$ cat src/rtl/ahb_pkg.sv
// Shared AHB-Lite encodings and the data-phase state type
// used by the AHB slaves in this tree.
package ahb_pkg;

  localparam logic [1:0] HTRANS_IDLE   = 2'b00;
  localparam logic [1:0] HTRANS_BUSY   = 2'b01;
  localparam logic [1:0] HTRANS_NONSEQ = 2'b10;
  localparam logic [1:0] HTRANS_SEQ    = 2'b11;

  localparam logic [1:0] HRESP_OKAY  = 2'b00;
  localparam logic [1:0] HRESP_ERROR = 2'b01;
  localparam logic [1:0] HRESP_RETRY = 2'b10;
  localparam logic [1:0] HRESP_SPLIT = 2'b11;

  localparam logic [2:0] HSIZE_BYTE = 3'b000;
  localparam logic [2:0] HSIZE_HALF = 3'b001;
  localparam logic [2:0] HSIZE_WORD = 3'b010;

  typedef enum logic [2:0] {
    ST_IDLE,
    ST_WAIT,
    ST_ACC,
    ST_RD,
    ST_ERR1,
    ST_ERR2
  } slv_state_e;

endpackage

$ cat src/rtl/ahb_slv_addr_chk.sv
// Address-phase legality check and little-endian byte-lane mask.
// AHB_SLV_WPROT_EN adds write protection of the low ROM_WORDS words.
module ahb_slv_addr_chk
  import ahb_pkg::*;
#(
  parameter int ADDR_BITS = 32,
  parameter int MEM_WORDS = 16384,
  parameter int ROM_WORDS = 1024
) (
  input  logic [ADDR_BITS-1:0] haddr,
  input  logic [2:0]           hsize,
  input  logic                 hwrite,
  output logic [3:0]           mask,
  output logic                 err
);

`ifdef AHB_SLV_WPROT_EN
  localparam bit WPROT = 1'b1;
`else
  localparam bit WPROT = 1'b0;
`endif

  localparam logic [ADDR_BITS-1:0] MEM_LIM = ADDR_BITS'(MEM_WORDS);
  localparam logic [ADDR_BITS-1:0] ROM_LIM = ADDR_BITS'(ROM_WORDS);

  logic [ADDR_BITS-1:0] widx;

  assign widx = {2'b00, haddr[ADDR_BITS-1:2]};

  always_comb begin
    mask = 4'b0000;
    err  = 1'b0;
    unique case (1'b1)
      hsize == HSIZE_BYTE: mask = 4'b0001 << haddr[1:0];
      hsize == HSIZE_HALF: begin
        mask = haddr[1] ? 4'b1100 : 4'b0011;
        err  = haddr[0];
      end
      hsize == HSIZE_WORD: begin
        mask = 4'b1111;
        err  = |haddr[1:0];
      end
      default: err = 1'b1;
    endcase
    if (widx >= MEM_LIM)
      err = 1'b1;
    if (WPROT && hwrite && (widx < ROM_LIM))
      err = 1'b1;
  end

endmodule

$ cat src/rtl/ahb_sram_slave.sv
// AHB-Lite slave turning data-phase transfers into SRAM accesses.
// Define AHB_SLV_WPROT_EN to write-protect the low ROM_WORDS words.
module ahb_sram_slave
  import ahb_pkg::*;
#(
  parameter int ADDR_BITS   = 32,
  parameter int DATA_BITS   = 32,
  parameter int MEM_WORDS   = 16384,
  parameter int WAIT_STATES = 0,
  parameter int ROM_WORDS   = 1024,
  localparam int AW = $clog2(MEM_WORDS)
) (
  input  logic                 HCLK,
  input  logic                 HRESET,
  input  logic                 HSEL,
  input  logic [ADDR_BITS-1:0] HADDR,
  input  logic [1:0]           HTRANS,
  input  logic                 HWRITE,
  input  logic [2:0]           HSIZE,
  input  logic [DATA_BITS-1:0] HWDATA,
  input  logic                 HREADY,
  output logic [DATA_BITS-1:0] HRDATA,
  output logic                 HREADYOUT,
  output logic [1:0]           HRESP,
  output logic                 SRAM_CS,
  output logic [3:0]           SRAM_WEB,
  output logic [AW-1:0]        SRAM_A,
  output logic [DATA_BITS-1:0] SRAM_D,
  input  logic [DATA_BITS-1:0] SRAM_Q
);

  localparam bit         HAS_WAIT = WAIT_STATES != 0;
  localparam logic [2:0] WS_LOAD  = 3'(WAIT_STATES - 1);

  slv_state_e           state, state_d;
  logic [AW-1:0]        addr_q;
  logic                 wr_q;
  logic [3:0]           mask_q;
  logic [2:0]           cnt_q;
  logic [DATA_BITS-1:0] rdata_q;
  logic [3:0]           mask_a;
  logic                 err_a;
  logic                 accept;
  logic                 done;

  ahb_slv_addr_chk #(
    .ADDR_BITS (ADDR_BITS),
    .MEM_WORDS (MEM_WORDS),
    .ROM_WORDS (ROM_WORDS)
  ) u_chk (
    .haddr  (HADDR),
    .hsize  (HSIZE),
    .hwrite (HWRITE),
    .mask   (mask_a),
    .err    (err_a)
  );

  assign accept = HSEL && HREADY &&
                  (HTRANS == HTRANS_NONSEQ ||
                   HTRANS == HTRANS_SEQ);

  // cycles in which the current data phase completes
  assign done = state == ST_IDLE ||
                state == ST_RD   ||
                state == ST_ERR2 ||
                (state == ST_ACC && wr_q);

  assign SRAM_A = addr_q;
  assign SRAM_D = HWDATA;

  always_comb begin
    state_d   = state;
    HREADYOUT = 1'b1;
    HRESP     = HRESP_OKAY;
    HRDATA    = rdata_q;
    SRAM_CS   = 1'b0;
    SRAM_WEB  = 4'b0000;
    if (done) begin
      state_d = ST_IDLE;
      if (accept)
        state_d = err_a    ? ST_ERR1 :
                  HAS_WAIT ? ST_WAIT : ST_ACC;
    end else begin
      unique case (state)
        ST_WAIT: if (cnt_q == 3'd0) state_d = ST_ACC;
        ST_ACC:  state_d = ST_RD;
        ST_ERR1: state_d = ST_ERR2;
        default: state_d = state;
      endcase
    end
    unique case (state)
      ST_WAIT: HREADYOUT = 1'b0;
      ST_ACC: begin
        SRAM_CS = 1'b1;
        if (wr_q) SRAM_WEB  = mask_q;
        else      HREADYOUT = 1'b0;
      end
      ST_RD:   HRDATA = SRAM_Q;
      ST_ERR1: begin
        HREADYOUT = 1'b0;
        HRESP     = HRESP_ERROR;
      end
      ST_ERR2: HRESP = HRESP_ERROR;
      default: ;
    endcase
  end

  always_ff @(posedge HCLK) begin
    if (HRESET) begin
      state   <= ST_IDLE;
      addr_q  <= '0;
      wr_q    <= 1'b0;
      mask_q  <= 4'b0000;
      cnt_q   <= 3'd0;
      rdata_q <= '0;
    end else begin
      state <= state_d;
      if (done && accept) begin
        addr_q <= HADDR[AW+1:2];
        wr_q   <= HWRITE;
        mask_q <= mask_a;
        cnt_q  <= WS_LOAD;
      end else if (state == ST_WAIT) begin
        cnt_q <= cnt_q - 3'd1;
      end
      if (state == ST_RD)
        rdata_q <= SRAM_Q;
    end
  end

endmodule

$ cat config.mk
export PLATFORM = asap7
export DESIGN_NAME = ahb_sram_slave
export DESIGN_NICKNAME = d
export VERILOG_FILES = /design/src/rtl/ahb_pkg.sv /design/src/rtl/ahb_slv_addr_chk.sv /design/src/rtl/ahb_sram_slave.sv
export SDC_FILE = /design/constraint.sdc
export NUM_CORES = 1
export LEC_CHECK = 0
export ABC_AREA = 1
export BUFFER_PORTS_ARGS = -buffer_cell BUFx2_ASAP7_75t_R
export CAP_MARGIN = 10
export CORE_AREA = 1 1 12.5 9.9
export CORNER = TC
export CTS_CLUSTER_DIAMETER = 20
export DETAILED_ROUTE_END_ITERATION = 7
export DIE_AREA = 0 0 13.5 10.9
export GPL_ROUTABILITY_DRIVEN = 1
export GPL_TIMING_DRIVEN = 0
export PLACE_DENSITY = 0.85
export SYNTH_ARGS = -nofsm -noshare
export SYNTH_HDL_FRONTEND = slang
export SYNTH_SLANG_ARGS = --single-unit
$ cat constraint.sdc
# times in ps, capacitances in fF
create_clock -name HCLK -period 320 [get_ports HCLK]
set_input_delay 48 -clock HCLK [delete_from_list [all_inputs] [get_ports HCLK]]
set_output_delay 48 -clock HCLK [all_outputs]
set_load 1 [all_outputs]
# [Word level (Yosys, flattened, before mapping)]
# Index checks and enable logic that the tools add are counted.
[totals] register_bits=57 out_inout_bits=86 in_bits=106
[classes] n_mux=18 shifts=1 n_lt_le_gt_ge=1 add_sub_neg=1 reduce_logical=17 eq_ne=10
[op_table] op="two-way mux 32 bit" count=1
[op_table] op="greater-or-equal comparator 30 x 15 -> 1 bit (second input constant)" count=1
[op_table] op="two-way mux 3 bit" count=6
[op_table] op="two-way mux 4 bit" count=3
[op_table] op="case mux 4 bit (3 select lines)" count=1
[op_table] op="== test 3 x 2 -> 1 bit (second input constant)" count=3
[op_table] op="logical NOT 3 bit" count=3
[op_table] op="case mux 3 bit (3 select lines)" count=1
[op_table] op="== test 3 x 1 -> 1 bit (second input constant)" count=2
[op_table] op="== test 3 bit (second input constant)" count=2
[op_table] op="OR reduction 2 bit" count=3
[op_table] op="== test 2 bit (second input constant)" count=2
[op_table] op="logical AND 1 bit" count=4
[op_table] op="logical OR 1 bit" count=4
[op_table] op="two-way mux 1 bit" count=4
[op_table] op="nonzero test 4 bit" count=1
[op_table] op="<< shifter 1 x 2 -> 4 bit (first input constant)" count=1
[op_table] op="!= test 3 bit (second input constant)" count=1
[op_table] op="case mux 1 bit (3 select lines)" count=1
[op_table] op="subtractor 3 x 1 -> 3 bit (second input constant)" count=1
[op_table] op="case mux 1 bit (2 select lines)" count=1
[op_table] op="AND reduction 2 bit" count=1
[op_table] op="nonzero test 2 bit" count=1

# [Depth between registers and ports, before layout]
# Gate-level depths: netlist (run 1).
[depth] ltp_word=6 ltp_mapped=10 depth_no_buf=9

# [Cells and area by module]
# From an unflattened synthesis (run 1), not the netlist that was laid out.
[unflattened] hier_cells=377 area_unflattened_um2=49.718
[modules_own_cells] mod="ahb_sram_slave" cells_each=342 instances=1 area_per_inst_um2=46.554
[modules_own_cells] mod="ahb_slv_addr_chk" cells_each=35 instances=1 area_per_inst_um2=3.164

# [Worst setup path before layout (run 1)]
# Ideal clock, no wire load.
[synth_timing] path_type="reg-to-reg" from="register state[2]" to="register addr_q[0] (netlist: SRAM_A[0])" t_arrival_ps=247.0 path_slack_ps=52.0 path_stages_with_launch=9 required_time_ps=299.0 cell_sequence="DFFHQNx1 INVx5 NOR2x2 NAND3x2 OAI21x1 NAND2x2 BUFx6f OAI21x1 AOI21x1"
[synth_between] elab_chain_cells=5 elab_cells_between_ends=9 cone_classes="eq/ne: 3; reduce/logical: 6"
[synth_rtl] element="start, declared" line_no="ahb_sram_slave.sv:35" text="slv_state_e state, state_d;"
[synth_rtl] element="start signal, assigned" line_no="ahb_sram_slave.sv:117" text="state <= state_d;"
[synth_rtl] element="== test 3 x 2 -> 1 bit or logical NOT 3 bit (tied branches)" line_no="ahb_sram_slave.sv:64, ahb_sram_slave.sv:63"
[synth_rtl] element="logical OR 1 bit" line_no="ahb_sram_slave.sv:63" text="assign done = state == ST_IDLE ||"
[synth_rtl] element="logical OR 1 bit" line_no="ahb_sram_slave.sv:64" text="state == ST_RD ||"
[synth_rtl] element="logical OR 1 bit (*)" line_no="ahb_sram_slave.sv:65" text="state == ST_ERR2 ||"
[synth_rtl] element="logical AND 1 bit (*)" line_no="ahb_sram_slave.sv:118" text="if (done && accept) begin"
[synth_rtl] element="end signal, assigned" line_no="ahb_sram_slave.sv:119" text="addr_q <= HADDR[AW+1:2];"
[synth_rtl] element="end, declared" line_no="ahb_sram_slave.sv:36" text="logic [AW-1:0] addr_q;"
# Mark *: on every way between the ends. The rest lies on a longest branch, timed or not.
# A chain may end at the register's enable or synchronous reset.

# [Final worst setup path (run 1)]
[layout_timing] from="register state[1]" to="output port HRDATA[11]"
[layout_between] elab_chain_cells=2
[layout_rtl] element="== test 3 x 2 -> 1 bit" line_no="ahb_sram_slave.sv:91" text="unique case (state)"
[layout_rtl] element="two-way mux 32 bit" line_no="ahb_sram_slave.sv:91"
[layout_rtl] element="end, declared" line_no="ahb_sram_slave.sv:22" text="output logic [DATA_BITS-1:0] HRDATA,"
# No other way between the ends.

==> key figures, run 1 <==
Run status
  – Status: finished clean

Drt
  – Vias: about 3700
  – 1st-pass router iterations: 2
  – Final wirelength: roughly 1100 um
  – Drt wl/cell: 1.72 um
  – DRC errors left: 0
  – ANT nets after route: 0
  – Initial DRC count: 24
  – Post-DR vias/cell: ~5.8

GRT
  – First-pass GRT wire length: ~1700 um
  – Number of global-route vias before repair: 3863
  – Global Route Usage Sum: 8.82%
  – Gr ovfl total: 0
  – Largest net degree at the start of global routing: 11

Timing
  – Fin Hold WS: between 7 and 8 ps
  – Unrepaired setup endpoints after global routing: true
  – Post-route minimum period: about 310 ps
  – Setup TNS: 0 ps
  – Setup ws final: 5.31 ps
  – Worst-Margin Slew: ~74 ps
  – Final setup viols: 0
  – Final slew viol count: 0
  – FMAX: 3180 MHz
  – Slew margin rel.: about three quarters
  – Period utilization: roughly 98%
  – Worst Skew: about 2.9 ps
  – Final hold vios: 0

Clocking
  – Clk pin slew, worst setup/hold paths: roughly 21 ps
  – CTS tree: built
  – Clock Sinks: 57
  – Longest Clk Path Bufs: 2
  – CTS Buf Count: 9
  – Post-cts hold buffer count: 0
  – Root Driver: BUFx4
  – H-tree depth: 3
  – Worst skew pair latency: 59 ps

Worst setup path
  – Delay-heaviest family, CP: buffers and inverters
  – R2R Path Start: state[2]
  – Crit end category: output port
  – R2r setup slk: ~33 ps
  – Max FO, Critical Path: 7
  – FF-to-FF path depth: 9
  – Crit start category: register
  – CP startpoint: state[1]
  – CP max-delay cell: DFFHQNx1
  – Crit Path Class: register to output port
  – Reg2Reg Capture Point: SRAM_A[5]
  – CP Buf/Inv Count: 4
  – Largest stage delay, worst path: between 50 and 60 ps
  – Critical Path AT: roughly 270 ps
  – Worst setup path endpoint: HRDATA[11]
  – Worst path depth: 7
  – Req. time, crit path: about 270 ps
  – Most common cell on crit path: BUFx12f
  – Worst-path cell chain: INVx2, AND3x4, BUFx12f, BUFx12f, NOR2x2, AO21x1, BUFx3

Final layout
  – Fill count: around 530
  – Finished Layout Cells: ~640
  – Share of cells above drive strength 1: between 50% and 60%
  – # diodes: 0
  – Syn-to-layout area delta: 43.6%
  – Area occupied by multi-input gates: 23.6 um^2
  – # nets final: 676
  – Register area: 16.6 um^2

Synthesis
  – Syn_nets: 479
  – Yosys warnings: 1
  – Syn_area_per_cell: between 0.1 and 0.15 um^2
  – Post-synth top flop: DFFHQNx1
  – Cells after Synth: between 300 and 400
  – Async S/R FF share, synth: 0%
  – Sequential cell area fraction in the yosys report: 36.5%
  – Distinct cell type count after synthesis: 26
  – Seq cells post-synth: 57
  – Synthesized area: 45.5 um^2

Placement
  – Cells after DPL: between 500 and 600
  – IO Port Bufs: between 150 and 200
  – HPWL Detailed: 856 um
  – Final estimated routing congestion in global placement: between 0.5 and 0.6
  – Dpl ws: ~26 ps

Floorplan
  – Die height: 10.9 um
  – Die area: 147 um^2
  – Initial core utilization: a little under half
  – Row count: 32
  – Area of the core: 98.9 um^2
  – I/O Pins: approximately 190
  – Die outline width: around 14 um

Power
  – Peak VDD IR: approximately 3.0 mV
  – Pwr Total: 643 uW
  – Power Density: just under 10000 nW/um^2
  – Leakage: between 0.07 and 0.08 uW

Hold path
  – Hold Path Class: primary input to register

Flow run
  – Max Cap Viol: 0
[Yosys cell counts, types with 5 or more instances]
cell type / n / area share, %
INVx1: 31 / 3.0
NOR2x2: 5 / 1.6
AO21x1: 34 / 6.5
AND2x2: 35 / 6.7
AND3x1: 5 / 0.96
AOI21x1: 25 / 6.4
OAI21x1: 20 / 5.1
NAND3x1: 5 / 1.8
NOR2x1: 70 / 13
DFFHQNx1: 57 / 37
BUFx2: 39 / 6.2
NAND2x1: 18 / 3.5
BUFx6f: 7 / 2.2
[layout by cell type, fill, tap and decap left out, types with 9 or more instances in the layout]
cell and count:
NOR2x2 16, AND2x2 35, OAI21x1 20, NAND2x1 18
BUFx3 56, INVx1 30, NOR2x1 59, AOI21x1 25
DFFHQNx1 57, BUFx4 9, BUFx2 168, AO21x1 34
[worst reg2reg max path, delay by kind of cell (launching register included)]
family | cells | stage delay, ps
and+or+nand+nor | 3 | 78
DFF | 1 | 60
buffers and inverters | 3 | 67
AOI/OAI and AO/OA | 3 | 71
[per-layer routing]
layer  GRT usage (%)  wire, um
M7                 0         0
M6                 0         0
M5              5.29        95
M4              5.92       144
M3              16.4       500
M2              16.1       357
[flip-flops by register name (all words and copies together) (netlist names)]
name     count
wr_q         1
SRAM_A      14
cnt_q        3
state        3
mask_q       4
rdata_q     32
[cell type report]
type	instances	share of cell area (%)
multi-input combinational	231	36.1
clock inverter	1	0.112
clock buffer	14	2.50
timing repair buffer	187	23.1
sequential	57	25.4
tap	64	2.86
inverter	33	2.36
tie	1	0.0669
buffer	50	7.47
[where the power goes]
part           total (uW)  internal [uW]  switching (uW)  leakage (uW)
logic                 221            105             115        0.0581
clock network         166           92.0            73.9       0.00211
registers             256            242            13.9        0.0126
[what timing repair did]
action,in CTS,in global routing
resized for setup,25,37
setup endpoints to repair,32,30
setup buffers,6,21
cloned,4,0
hold endpoints to repair,0,0
[worst min-delay path by stage]
stage	startpoint	endpoint	slack, ps	cells past startpoint
floorplan	SRAM_A[10]	SRAM_A[10]	51	1
global placement	SRAM_A[13]	SRAM_A[13]	53	1
detailed placement	SRAM_A[1]	SRAM_A[1]	53	1
CTS	HADDR[14]	SRAM_A[12]	8	3
global route	HADDR[5]	SRAM_A[3]	7	3
finish	HADDR[14]	SRAM_A[12]	8	3
[cell families (layout without fill, tap and decap cells)]
logic type	after synthesis	count (layout)	synth area share, %
buffers and inverters	84	285	13.2
other	1	1	0.0961
AOI/OAI and AO/OA	86	86	19.6
and+or+nand+nor	142	142	29.5
DFF	57	57	36.5
xor gates and xnor gates	3	3	1.06
[stage by stage]
stage | util (%) | cell area, um^2
4_1_cts | 63.1 | 62.4
2_1_floorplan | - | 45.5
6_report | 66.1 | 65.4
5_1_grt | 66.1 | 65.4
3_5_place_dp | 59.4 | 58.7
3_3_place_gp | 59.4 | 58.7
(Power assumes the default switching activity.)
==> inputs of run 2 (changes only) <==
- CORE_AREA: 1 1 12.5 9.9 -> 1 1 12.4 9.8
- CTS_BUF_LIST: unset -> BUFx2_ASAP7_75t_R BUFx4_ASAP7_75t_R BUFx8_ASAP7_75t_R
- DIE_AREA: 0 0 13.5 10.9 -> 0 0 13.4 10.8
- PLACE_DENSITY: 0.85 -> 0.86
==> run 2 against run 1 <==
The run now ends with negative setup slack unresolved. Die area down 1.7%. Total power is 0.46% lower. First-iteration DRC count is 79% higher. Setup slack got worse by 6.6 ps. Count of clock-buffer cells in the layout stayed put. Critical endpoint is now HRDATA[20].
==> key figures, run 2 (synthesized netlist as in run 1, its figures left out) <==
Run status
  – Status: complete, but fails checks (was finished clean)
  – Failing checks: negative setup slack

Floorplan
  – Row count: 32 (unchanged)
  – Die outline width: 13.4 um (was 13.5 um)
  – Initial core utilization: 46.4% (was 46.0%)
  – I/O Pins: 192 (unchanged)
  – Die height: 10.8 um (was 10.9 um)
  – Area of the core: 98.0 um^2 (was 98.9 um^2)
  – Die area: 145 um^2 (was 147 um^2)

Clocking
  – Root Driver: BUFx4 (unchanged)
  – Worst skew pair latency: 60 ps (was 59 ps)
  – CTS Buf Count: 9 (unchanged)
  – Clk pin slew, worst setup/hold paths: 20 ps (was 21 ps)
  – Longest Clk Path Bufs: 2 (unchanged)
  – CTS tree: built (unchanged)
  – H-tree depth: 3 (unchanged)
  – Clock Sinks: 57 (unchanged)

GRT
  – Number of global-route vias before repair: 3789 (was 3863)
  – Gr ovfl total: 0 (unchanged)
  – Largest net degree at the start of global routing: 11 (unchanged)
  – Global Route Usage Sum: 8.62% (was 8.82%)
  – First-pass GRT wire length: 1590 um (was 1670 um)

Final layout
  – Syn-to-layout area delta: 41.1% (was 43.6%)
  – Share of cells above drive strength 1: 54.4% (was 55.6%)
  – Most frequent cells in the layout: BUFx2 (177), NOR2x1 (62), DFFHQNx1 (57), BUFx3 (39), AND2x2 (35) (was BUFx2 (168), NOR2x1 (59), DFFHQNx1 (57), BUFx3 (56), AND2x2 (35))
  – # diodes: 0 (unchanged)
  – # nets final: 667 (was 676)
  – Largest Register: rdata_q (unchanged)
  – Final instance area: 64.2 um^2 (was 65.4 um^2)
  – Commonest non-fill, non-tap cell in the layout: BUFx2 (unchanged)
  – Finished Layout Cells: 630 (was 638)
  – Final core occ: 65.6% (was 66.1%)
  – Largest register FFs: 32 (unchanged)

Drt
  – ANT nets after route: 0 (unchanged)
  – Drt wl/cell: 1.62 um (was 1.72 um)
  – Final wirelength: 1020 um (was 1100 um)
  – Vias: 3646 (was 3728)
  – 1st-pass router iterations: 4 (was 2)
  – DRC errors left: 0 (unchanged)
  – Initial DRC count: 43 (was 24)
  – Post-DR vias/cell: 5.79 (was 5.84)

Power
  – Sw Share: 31.7% (was 31.6%)
  – Clock Power Share: 25.5% (was 25.8%)
  – Logic pwr share: 34.5% (was 34.3%)
  – Pint: 437 uW (was 440 uW)
  – Leakage: 0.0700 uW (was 0.0728 uW)
  – Net switching power: 203 uW (about the same)
  – Power Density: 9960 nW/um^2 (was 9830 nW/um^2)
  – Peak VDD IR: 3.07 mV (was 2.97 mV)
  – Flop pwr share: 39.9% (about the same)

Timing
  – Final setup viols: 5 (was 0)
  – FMAX: 3110 MHz (was 3180 MHz)
  – Slew margin rel.: 78.2% (was 77.0%)
  – Worst-Margin Slew: 69.7 ps (was 73.7 ps)
  – Worst Skew: 3.43 ps (was 2.94 ps)
  – Final slew viol count: 0 (unchanged)
  – Unrepaired setup endpoints after global routing: true (unchanged)
  – Period utilization: 100% (was 98.3%)
  – Final hold vios: 0 (unchanged)
  – Setup TNS: -2.50 ps (was 0 ps)
  – Setup ws final: -1.27 ps (was 5.31 ps)
  – Fin Hold WS: 8.10 ps (was 7.58 ps)
  – Post-route minimum period: 321 ps (was 315 ps)

Placement
  – Final estimated routing congestion in global placement: 0.548 (was 0.545)
  – DP Area: 58.7 um^2 (unchanged)
  – IO Port Bufs: 156 (unchanged)
  – HPWL Detailed: 819 um (was 856 um)
  – Cells after DPL: 593 (unchanged)

Worst setup path
  – Crit Path Class: register to output port (unchanged)
  – Crit start category: register (unchanged)
  – Max FO, Critical Path: 8 (was 7)
  – Req. time, crit path: 272 ps (about the same)
  – Reg2Reg Capture Point: mask_q[2] (was SRAM_A[5])
  – R2r setup slk: 35 ps (was 33 ps)
  – R2R Path Start: state[0] (was state[2])
  – Crit end category: output port (unchanged)
  – Critical Path AT: 273 ps (was 267 ps)
  – FF-to-FF path depth: 10 (was 9)

Hold path
  – Min-Delay Endpoint: SRAM_A[13] (was SRAM_A[12])
  – Hold Path Class: primary input to register (unchanged)
  – Worst Hold Depth: 3 (unchanged)
  – Hold Startpoint: HADDR[15] (was HADDR[14])

Flow run
  – Max Cap Viol: 0 (unchanged)
## run 2: changes by cell type in the layout (fill, tap and decap cells not counted), sizes merged
cell  delta
BUF      -9
INV      +1
## run 2: how the worst max path moves through the flow
| stage | to | from | cells after the start |
|---|---|---|---|
| final | HRDATA[20] | state[0] | 8 |
| after global routing | HRDATA[20] | state[0] | 8 |
| after CTS | HRDATA[24] | state[0] | 8 |
| after detailed placement | HRDATA[14] | state[1] | 7 |
| after global placement | HRDATA[14] | state[1] | 7 |
| after floorplan | SRAM_A[0] | state[2] | 8 |
## run 2: cell type report
class,count,area [um^2]
Clock inverter,2,0.131
Tap cell,64,1.87
Timing Repair Buffer,177,14.0
Clock buffer,14,1.59
Sequential cell,57,16.6
Multi-Input combinational cell,231,23.4
Inverter,33,1.56
Fill cell,503,33.8
Tie cell,1,0.0437
Buffer,51,5.03
## run 2: metrics by stage
step / setup WS [ps] / total power (uW)
finish: -1.27 / 640
detailed placement: 22.8 / 467
global placement: 27.9 / 464
floorplan: 52.0 / 411
CTS: -1.57 / 637
global route: -13.2 / 659
## run 2: power by group through the flow
stage	registers, uW	logic [uW]	clock network, uW
2_1_floorplan	265	146	0
3_3_place_gp	266	198	0
3_5_place_dp	267	200	0
4_1_cts	256	217	165
5_1_grt	257	232	171
6_report	255	221	163
## run 2: metal layers
layer	vias up	GRT usage [%]	routed length, um	share of wire, %
M4	118	5.85	129	13
M1	1510	-	-	-
M6	0	0	0	0
M5	0	4.88	96	9.4
M7	-	0	0	0
M2	1747	16.6	352	35
M3	271	15.5	439	43
## run 2: critical path: stages (launching register included)
cell	delay, ps
DFFHQNx1	54
BUFx6f	23
INVx4	7
AND3x4	26
BUFx12f	22
BUFx12f	21
NOR2x1	10
AO21x1	26
BUFx3	20
## run 2: what timing repair did
action                     in CTS  in global routing
hold buffers                    0                  0
setup buffers                  10                  7
pin swaps                       0                  1
setup endpoints to repair      32                 32
cloned                          4                  0
resized for setup              29                 21
==> inputs of run 3 (changes only) <==
--- a/config.mk
+++ b/config.mk
@@ -18,3 +18,3 @@
 export GPL_TIMING_DRIVEN = 0
-export PLACE_DENSITY = 0.86
+export PLACE_DENSITY = 0.87
 export SYNTH_ARGS = -nofsm -noshare
==> constraint.sdc (replaced) <==
# times in ps, capacitances in fF
create_clock -name HCLK -period 320 [get_ports HCLK]
set_input_delay 64 -clock HCLK [delete_from_list [all_inputs] [get_ports HCLK]]
set_output_delay 64 -clock HCLK [all_outputs]
set_load 1 [all_outputs]
==> run 3 against run 2 <==
The flow still finishes with violations (negative setup slack). First-iteration DRC count decreased by 56%. Final cell count increased by 4.9%. Clock power decreased by 14%. Count of clock-buffer cells in the layout down 3. Via count is 6.9% higher. Sequential cell count is the same. Sequential share of layout area down 1.5 points. Final area is 6.1% higher. Total power is 0.54% lower. Combinational power rose by 8%. Clock skew fell by 0.25 ps. Critical path type unchanged. Critical endpoint is now HRDATA[13]. Largest power group unchanged.
==> key figures, run 3 (synthesized netlist as in run 1, its figures left out) <==
Run status
  – Status: complete, but fails checks (unchanged)
  – Failing checks: negative setup slack (unchanged)

Worst setup path
  – R2r setup slk: 21 ps (was 35 ps)
  – Req. time, crit path: 256 ps (was 272 ps)
  – Reg2Reg Capture Point: SRAM_A[13] (was mask_q[2])
  – CP max-delay cell: DFFHQNx1 (unchanged)
  – Largest stage delay, worst path: 59 ps (was 54 ps)
  – Critical Path AT: 273 ps (about the same)
  – Crit end category: output port (unchanged)
  – Crit start category: register (unchanged)
  – FF-to-FF path depth: 10 (unchanged)
  – Worst-path cell chain: INVx2, AND3x4, BUFx12f, BUFx12f, NOR2x2, AO21x1, BUFx3 (was BUFx6f, INVx4, AND3x4, BUFx12f, BUFx12f, NOR2x1, AO21x1, BUFx3)
  – Crit Path Class: register to output port (unchanged)
  – Max FO, Critical Path: 8 (unchanged)
  – Most common cell on crit path: BUFx12f (unchanged)
  – R2R Path Start: state[2] (was state[0])

Placement
  – Final estimated routing congestion in global placement: 0.554 (was 0.548)
  – HPWL Detailed: 844 um (was 819 um)
  – IO Port Bufs: 156 (unchanged)

Hold path
  – Worst Hold Depth: 3 (unchanged)
  – Hold Path Class: primary input to register (unchanged)
  – Hold Startpoint: HADDR[6] (was HADDR[15])
  – Min-Delay Endpoint: SRAM_A[4] (was SRAM_A[13])

Clocking
  – Longest Clk Path Bufs: 2 (unchanged)
  – CTS tree: built (unchanged)
  – CTS Buf Count: 9 (unchanged)
  – Clk pin slew, worst setup/hold paths: 20 ps (about the same)
  – H-tree depth: 3 (unchanged)
  – Worst skew pair latency: 58 ps (was 60 ps)
  – Root Driver: BUFx4 (unchanged)
  – Post-cts hold buffer count: 0 (unchanged)
  – Clock Sinks: 57 (unchanged)

Final layout
  – Fill count: 490 (was 503)
  – Register area: 16.6 um^2 (about the same)
  – Area occupied by multi-input gates: 24.3 um^2 (was 23.4 um^2)
  – Largest Register: rdata_q (unchanged)
  – Commonest non-fill, non-tap cell in the layout: BUFx2 (unchanged)
  – Share of cells above drive strength 1: 59.6% (was 54.4%)
  – # diodes: 0 (unchanged)
  – Largest register FFs: 32 (unchanged)
  – # nets final: 699 (was 667)
  – Most frequent cells in the layout: BUFx2 (162), BUFx3 (81), DFFHQNx1 (56), NOR2x1 (46), AND2x2 (35) (was BUFx2 (177), NOR2x1 (62), DFFHQNx1 (57), BUFx3 (39), AND2x2 (35))
  – Syn-to-layout area delta: 49.8% (was 41.1%)
  – Final core occ: 69.6% (was 65.6%)

Drt
  – Vias: 3897 (was 3646)
  – M3 WL: 541 um (was 439 um)
  – ANT nets after route: 0 (unchanged)
  – Final wirelength: 1140 um (was 1020 um)
  – M4 routed WL: 137 um (was 129 um)
  – DRC errors left: 0 (unchanged)
  – 1st-pass router iterations: 3 (was 4)
  – Drt wl/cell: 1.73 um (was 1.62 um)
  – Initial DRC count: 19 (was 43)
  – M2 wire length: 370 um (was 352 um)
  – Post-DR vias/cell: 5.90 (was 5.79)

Timing
  – Period utilization: 105% (was 100%)
  – Final hold vios: 0 (unchanged)
  – Unrepaired setup endpoints after global routing: true (unchanged)
  – Worst Skew: 3.17 ps (was 3.43 ps)
  – Setup ws final: -16.8 ps (was -1.27 ps)
  – Final slew viol count: 0 (unchanged)
  – FMAX: 2970 MHz (was 3110 MHz)
  – Slew margin rel.: 77.0% (was 78.2%)
  – Setup TNS: -422 ps (was -2.50 ps)
  – Worst-Margin Slew: 73.6 ps (was 69.7 ps)
  – Final setup viols: 35 (was 5)
  – Post-route minimum period: 337 ps (was 321 ps)

Floorplan
  – Area of the core: 98.0 um^2 (unchanged)
  – Initial core utilization: 46.4% (unchanged)
  – Die outline width: 13.4 um (unchanged)
  – Row count: 32 (unchanged)
  – Die height: 10.8 um (unchanged)
  – Die area: 145 um^2 (unchanged)
  – I/O Pins: 192 (unchanged)

GRT
  – Largest net degree at the start of global routing: 11 (unchanged)
  – Gr ovfl total: 0 (unchanged)
  – Number of global-route vias before repair: 3943 (was 3789)
  – Global Route Usage Sum: 9.19% (was 8.62%)
  – First-pass GRT wire length: 1690 um (was 1590 um)

Power
  – Peak VDD IR: 3.15 mV (was 3.07 mV)
  – Power Density: 9340 nW/um^2 (was 9960 nW/um^2)
  – Leakage: 0.0789 uW (was 0.0700 uW)

Flow run
  – Max Cap Viol: 0 (unchanged)
run 3: cell types whose count changed in the layout (fill, tap and decap cells not counted), moves of 2 or more:
cell,delta
INVx2,+3
BUFx3,+42
NOR2x1,-16
BUFx2,-15
BUFx8,-2
BUFx4f,+2
NOR2x2,+16
run 3: through the flow:
stage	setup slack (ps)	cells	instance area, um^2	hold WS, ps	total power [uW]
finish	-16.8	661	68.1	24.6	636
global route	-26.9	661	68.1	22.1	657
detailed placement	5.97	593	58.7	53.4	468
CTS	-19.7	642	65.2	23.7	618
floorplan	43.2	373	45.5	51.4	411
global placement	12.2	593	58.7	52.8	464
run 3: per-layer routing:
metal / up-vias / part of all wire, % / global-route usage [%]
M7: - / 0 / 0
M2: 1917 / 32 / 17.0
M6: 0 / 0 / 0
M3: 286 / 47 / 18.2
M4: 121 / 12 / 5.46
M5: 0 / 8.4 / 4.52
M1: 1573 / - / -
run 3: worst max-delay path by stage:
stage          startpoint         end  slack (ps)  cells after the start
3_3_place_gp     state[1]  HRDATA[14]          12                      7
5_1_grt          state[1]  HRDATA[13]         -27                      7
6_report         state[1]  HRDATA[13]         -17                      7
2_1_floorplan    state[1]  HRDATA[10]          43                      6
4_1_cts          state[2]  HRDATA[17]         -20                      6
3_5_place_dp     state[1]   HRDATA[3]           6                      7
run 3: worst max-delay path: cells and delay by family (launching register included):
| family | cells | cell delay, ps |
|---|---|---|
| AND/OR/NAND/NOR | 2 | 41 |
| flip-flops | 1 | 59 |
| AO/OA/AOI/OAI | 1 | 26 |
| buffers and inverters | 4 | 83 |
run 3: layout make-up:
| type | count | area share (%) |
|---|---|---|
| clock inverters | 4 | 0.342 |
| repair buffers | 210 | 25.5 |
| clock buffers | 11 | 1.71 |
| multi-input cells | 231 | 35.7 |
| inverters | 33 | 2.29 |
| plain buffers | 50 | 7.25 |
| well taps | 64 | 2.74 |
| tie cells | 1 | 0.0642 |
| flip-flops and latches | 57 | 24.4 |
run 3: what timing repair did:
action / CTS / global route
gates cloned: 4 / 0
setup endpoints to repair: 33 / 36
pin swaps: 2 / 1
resized for setup: 59 / 26
setup buffers: 30 / 20
run 3: power breakdown:
part	switching [uW]	internal (uW)
Combinational	120	118
Clock	73.4	66.8
Sequential	14.7	243
